===== src/rtl/frame_seq_ctrl.sv =====
// Run controller for the frame/line pattern generator: gates gen_en, counts whole frames,
// ends runs only on a frame boundary and checks every frame's line/pixel geometry.
module frame_seq_ctrl #(
    parameter int HANG_NUM    = 32,
    parameter int LIE_NUM     = 32,
    parameter int ARM_TIMEOUT = 4096,
    parameter int CNT_W       = 16
) (
    input  logic             clk,
    input  logic             rst,
    input  logic             start,
    input  logic             stop,
    input  logic             err_clr,
    input  logic [CNT_W-1:0] frame_cfg,
    input  logic             fs,
    input  logic             hs,
    output logic             gen_en,
    output logic             busy,
    output logic             done,
    output logic [CNT_W-1:0] frames_done,
    output logic             line_err,
    output logic             pix_err,
    output logic             tmo_err
);
    localparam int GW     = 11;
    localparam int WAIT_W = $clog2(ARM_TIMEOUT + 1);

    localparam logic [GW-1:0]     G_MAX    = '1;
    localparam logic [GW-1:0]     HANG_V   = GW'(HANG_NUM);
    localparam logic [GW-1:0]     LIE_V    = GW'(LIE_NUM);
    localparam logic [WAIT_W-1:0] TMO_LAST = WAIT_W'(ARM_TIMEOUT - 1);

    typedef enum logic [2:0] {
        S_IDLE,
        S_ARM,
        S_RUN,
        S_GAP,
        S_DONE,
        S_ERR
    } state_t;

    state_t            state, state_nxt;
    logic              fs_d, hs_d;
    logic [GW-1:0]     line_cnt, line_cnt_nxt;
    logic [GW-1:0]     pix_cnt, pix_cnt_nxt;
    logic [WAIT_W-1:0] wait_cnt, wait_cnt_nxt;
    logic [CNT_W-1:0]  cfg, cfg_nxt, frames_nxt, frames_inc;
    logic              stop_pend, stop_pend_nxt;
    logic              line_err_nxt, pix_err_nxt, tmo_err_nxt;
    logic              fs_rise, fs_fall, hs_rise, hs_fall;
    logic [GW-1:0]     lines_seen;

    assign fs_rise = fs & ~fs_d;
    assign fs_fall = ~fs & fs_d;
    assign hs_rise = hs & ~hs_d;
    assign hs_fall = ~hs & hs_d;

    // A line ending on the same cycle as the frame must be included in the frame compare.
    assign lines_seen = (hs_fall && line_cnt != G_MAX) ? line_cnt + 1'b1 : line_cnt;
    assign frames_inc = (frames_done == '1) ? frames_done : frames_done + 1'b1;

    always_comb begin
        state_nxt     = state;
        line_cnt_nxt  = line_cnt;
        pix_cnt_nxt   = pix_cnt;
        wait_cnt_nxt  = wait_cnt;
        cfg_nxt       = cfg;
        frames_nxt    = frames_done;
        stop_pend_nxt = stop_pend;
        line_err_nxt  = line_err;
        pix_err_nxt   = pix_err;
        tmo_err_nxt   = tmo_err;

        if (hs_rise) begin
            pix_cnt_nxt = GW'(1);
        end else if (hs && pix_cnt != G_MAX) begin
            pix_cnt_nxt = pix_cnt + 1'b1;
        end

        if (err_clr) begin
            line_err_nxt = 1'b0;
            pix_err_nxt  = 1'b0;
            tmo_err_nxt  = 1'b0;
        end

        case (state)
            S_IDLE: begin
                if (start && !stop) begin
                    state_nxt     = S_ARM;
                    cfg_nxt       = frame_cfg;
                    frames_nxt    = '0;
                    line_err_nxt  = 1'b0;
                    pix_err_nxt   = 1'b0;
                    tmo_err_nxt   = 1'b0;
                    stop_pend_nxt = 1'b0;
                    wait_cnt_nxt  = '0;
                end
            end
            S_ARM: begin
                if (fs_rise) begin
                    state_nxt    = S_RUN;
                    line_cnt_nxt = '0;
                end else if (stop) begin
                    state_nxt = S_DONE;
                end else if (wait_cnt == TMO_LAST) begin
                    state_nxt   = S_ERR;
                    tmo_err_nxt = 1'b1;
                end else begin
                    wait_cnt_nxt = wait_cnt + 1'b1;
                end
            end
            S_RUN: begin
                if (stop) begin
                    stop_pend_nxt = 1'b1;
                end
                if (hs_fall) begin
                    if (pix_cnt != LIE_V) begin
                        pix_err_nxt = 1'b1;
                    end
                    line_cnt_nxt = lines_seen;
                end
                if (fs_fall) begin
                    if (lines_seen != HANG_V) begin
                        line_err_nxt = 1'b1;
                    end
                    frames_nxt = frames_inc;
                    if (stop_pend || stop || (cfg != '0 && frames_inc == cfg)) begin
                        state_nxt = S_DONE;
                    end else begin
                        state_nxt = S_GAP;
                    end
                end
            end
            S_GAP: begin
                // stop wins over a coincident fs rise so no partial frame is started
                if (stop) begin
                    state_nxt = S_DONE;
                end else if (fs_rise) begin
                    state_nxt    = S_RUN;
                    line_cnt_nxt = '0;
                end
            end
            S_DONE: begin
                state_nxt = S_IDLE;
            end
            S_ERR: begin
                if (err_clr) begin
                    state_nxt = S_IDLE;
                end
            end
            default: begin
                state_nxt = S_IDLE;
            end
        endcase
    end

    always_ff @(posedge clk or posedge rst) begin
        if (rst) begin
            state       <= S_IDLE;
            fs_d        <= 1'b0;
            hs_d        <= 1'b0;
            line_cnt    <= '0;
            pix_cnt     <= '0;
            wait_cnt    <= '0;
            cfg         <= '0;
            stop_pend   <= 1'b0;
            frames_done <= '0;
            line_err    <= 1'b0;
            pix_err     <= 1'b0;
            tmo_err     <= 1'b0;
            gen_en      <= 1'b0;
            busy        <= 1'b0;
            done        <= 1'b0;
        end else begin
            state       <= state_nxt;
            fs_d        <= fs;
            hs_d        <= hs;
            line_cnt    <= line_cnt_nxt;
            pix_cnt     <= pix_cnt_nxt;
            wait_cnt    <= wait_cnt_nxt;
            cfg         <= cfg_nxt;
            stop_pend   <= stop_pend_nxt;
            frames_done <= frames_nxt;
            line_err    <= line_err_nxt;
            pix_err     <= pix_err_nxt;
            tmo_err     <= tmo_err_nxt;
            gen_en      <= (state_nxt == S_ARM) || (state_nxt == S_RUN) || (state_nxt == S_GAP);
            busy        <= (state_nxt != S_IDLE);
            done        <= (state_nxt == S_DONE);
        end
    end

endmodule


===== config.mk =====
export PLATFORM = asap7
export DESIGN_NAME = frame_seq_ctrl
export DESIGN_NICKNAME = d
export VERILOG_FILES = /design/src/rtl/frame_seq_ctrl.sv
export SDC_FILE = /design/constraint.sdc
export NUM_CORES = 1
export LEC_CHECK = 0
export ABC_CLOCK_PERIOD_IN_PS = 610
export BUFFER_PORTS_ARGS = -buffer_cell BUFx4_ASAP7_75t_R
export CORE_MARGIN = 0.75
export CORE_UTILIZATION = 55
export CORNER = WC
export CTS_BUF_LIST = BUFx16f_ASAP7_75t_R
export DETAILED_ROUTE_END_ITERATION = 6
export HOLD_SLACK_MARGIN = 6.0
export PLACE_DENSITY_LB_ADDON = 0.1
export RECOVER_POWER = 25
export SLEW_MARGIN = 10
export SYNTH_ARGS = -nofsm -noshare
export SYNTH_HDL_FRONTEND = slang
export SYNTH_SLANG_ARGS = --single-unit

===== constraint.sdc =====
# times in ps, capacitances in fF
create_clock -name clk -period 610 [get_ports clk]
set_clock_uncertainty 10 [all_clocks]
set_input_delay 183 -clock clk [delete_from_list [all_inputs] [get_ports clk]]
set_output_delay 183 -clock clk [all_outputs]
set_load 5 [all_outputs]

==> impl_metrics.ini <==
[layout]
fill_cells = 659
area_growth_syn_to_layout_pct = 21.59
layoutNonFillerInstCount = 738
layout.nets = 676
multi_input_area_sq_um = 35.79
finish.instance_area_sq_um = 85.64
drive_gt1_share_pct = 32.47
register_area_sq_um = 29.95
insertedDiodeCount = 0

[worst_setup_path]
cp_num_buf_inv = 0
critPathArrivalTime_ps = 622
path_delay_family = simple AND/OR/NAND/NOR gates
required_ps = 632
slowest_stage = DFFASRHQNx1
cp_max_fo = 6
critPathKind = reg -> reg
critical-path-max-stage-delay_ps = 102
cp-end-kind = flop
path_cells = OR4x1 > OR2x4 > OR5x1 > OA21x2 > XNOR2x2 > AND5x2 > AO21x2 > AND3x2
start_kind = flop

[floorplan]
initial_core_util_pct = 56.38
io_pins = 45
die_x_um = 12.82
dieArea_sq_um = 164.3
core_sq_um = 124.9
die_y_um = 12.82
row_count = 41

[power]
report.power.total_mw = 0.4654
power_density_nw_per_um2 = 5434
sw_frac_of_total_pct = 34.40
p_int_mw = 0.3043
p_clk_share_pct = 27.8
p_leak_nw = 958.8
combPwrFrac_pct = 36.9
power.switching_mw = 0.1601
ir_drop_mv = 3.166
power_frac_seq_pct = 35.4

[place]
placed_cells = 722
placed_area_sq_um = 82.35
gp_congestion = 0.5876
dpl.hpwl_mm = 1.032
port_buffers = 44

[logic_synthesis]
synthCells = 495
ys_warn_count = 1
synth.avg_cell_area_sq_um = 0.1423
ys_ff_latch = 79
async_flop_share_pct = 100.0
synth.most_common_cell = DFFASRHQNx1
synth_cell_type_count = 44
synth_seq_area_share_pct = 42.52
synthFlopType = DFFASRHQNx1
ys_top_cells_by_count = DFFASRHQNx1 (79), INVx1 (50), AO21x1 (42), NAND2x1 (40), OA21x2 (40)
ys_top_cells_by_area = DFFASRHQNx1 (43%), OA21x2 (5.8%), AO21x1 (5.2%)
syn_area_sq_um = 70.44
synth_top_area_share_pct = 42.52
synth_top_area_cell = DFFASRHQNx1

[timing]
worst_slew_pin_slew_ps = 399.9
drv_slew = 82
rsz0062_at_grt = no
layout_min_cycle_time_ps = 599.8
hold_violations = 0
relSlewSlack_pct = -24.98
setup_viol = 0
period_share_pct = 98.32
hold_slack_ps = 76.93
finalSetupTns_ps = 0
max_freq_mhz = 1667

[grt]
grt_pass1_wl_mm = 2.246
grt_start_max_net_pins = 57
grt_pass1_vias = 4802
grt_usage_pct = 10.57
grt_overflow = 0

[routing]
post_drt_via_cell_ratio = 7.190
ant_nets = 0
drt_first_pass_iters = 6
vias = 5306
drc_errors = 0
routed_wl_mm = 1.383
wl_per_cell_um = 1.874
drt-initial-drc-count = 147

[cts]
clk_latency_ps = 67
h-tree-depth = 3
cts_tree = done
path_clk_slew_ps = 16
ctsRootBufferMaster = BUFx16f
cts_made_buffers = 9
cts.path.max_buffers = 2
cts_sinks = 79

[job]
maxCapViolations = 0

[outcome]
status = complete, but fails checks
violations = max-slew violations

[hold_path]
min_path_type = reg -> reg
==> power by group through the flow <==
stage	clock network, mW	registers, mW	logic, mW
after detailed placement	0	0.165	0.170
after global placement	0	0.165	0.168
after floorplan	0	0.163	0.141
after CTS	0.130	0.164	0.171
final	0.129	0.165	0.171
after global routing	0.134	0.167	0.180
==> final timing paths <==
path	from	to	slack, ps	cells past startpoint
min in group asynchronous	rst	pix_cnt[5]	209	2
max in group asynchronous	rst	frames_done[8]	77	3
worst min-delay path	stop_pend	stop_pend	77	1
worst max register to register	frames_done[7]	done	10	8
worst min register to register	stop_pend	stop_pend	77	1
worst max-delay path	frames_done[7]	done	10	8
==> sequential cells by signal, indices dropped and copies added, names as in the netlist, 3 cells and up <==
| signal | count |
|---|---|
| state | 3 |
| pix_cnt | 11 |
| wait_cnt | 13 |
| cfg | 16 |
| frames_done | 16 |
| line_cnt | 11 |
==> layout make-up <==
type	instances	area share (%)
clock buffer	9	3.371
clock inverter	5	0.3745
inverter	50	2.554
multi-input combinational	335	41.79
sequential	79	34.97
tap	82	2.792
tie	79	4.035
timing repair buffer	99	10.11
==> what timing repair did <==
action	in CTS	in global routing
setup buffers	0	2
gates resized for setup	0	2
endpoints found under the setup margin	1	1
hold buffers	0	0
cloned	0	0
endpoints found under the hold margin	0	0
pin swaps	1	6
==> cell families (layout without fill, tap and decap cells) <==
group / Yosys count / after routing / share of synthesized area, %
simple gates: 165 / 165 / 22.83
compound gates: 154 / 154 / 24.24
buf+inv: 80 / 163 / 6.686
flops: 79 / 79 / 42.52
xor+xnor: 16 / 16 / 3.664
other cells: 1 / 79 / 0.06210
==> placed cells by master (no fill, tap or decap), types with 17 or more instances in the layout <==
cell and n:
DFFASRHQNx1 79, TIEHIx1 79, INVx1 50, BUFx2 50
BUFx4 44, AO21x1 42, NAND2x1 40, OA21x2 40
OR3x1 26, OAI21x1 24, OR4x1 17
==> through the flow <==
step / worst slack [ps] / util (%)
final: 10.23 / 68.55
after global routing: 0.2050 / 68.55
after CTS: 2.999 / 68.48
after detailed placement: 3.621 / 65.91
after global placement: 10.18 / 65.91
after floorplan: -14.83 / -
==> metal layers <==
metal	part of all wire (%)	routed length [um]	global-route usage (%)	up-vias
M1	-	-	-	1986
M2	40	556	26.10	2946
M3	48	663	20.52	337
M4	9.3	128	2.662	37
M5	2.5	34	2.730	0
M6	0	0	0	0
M7	0	0	0	-
Note: power is estimated with default switching activity, not from simulation.
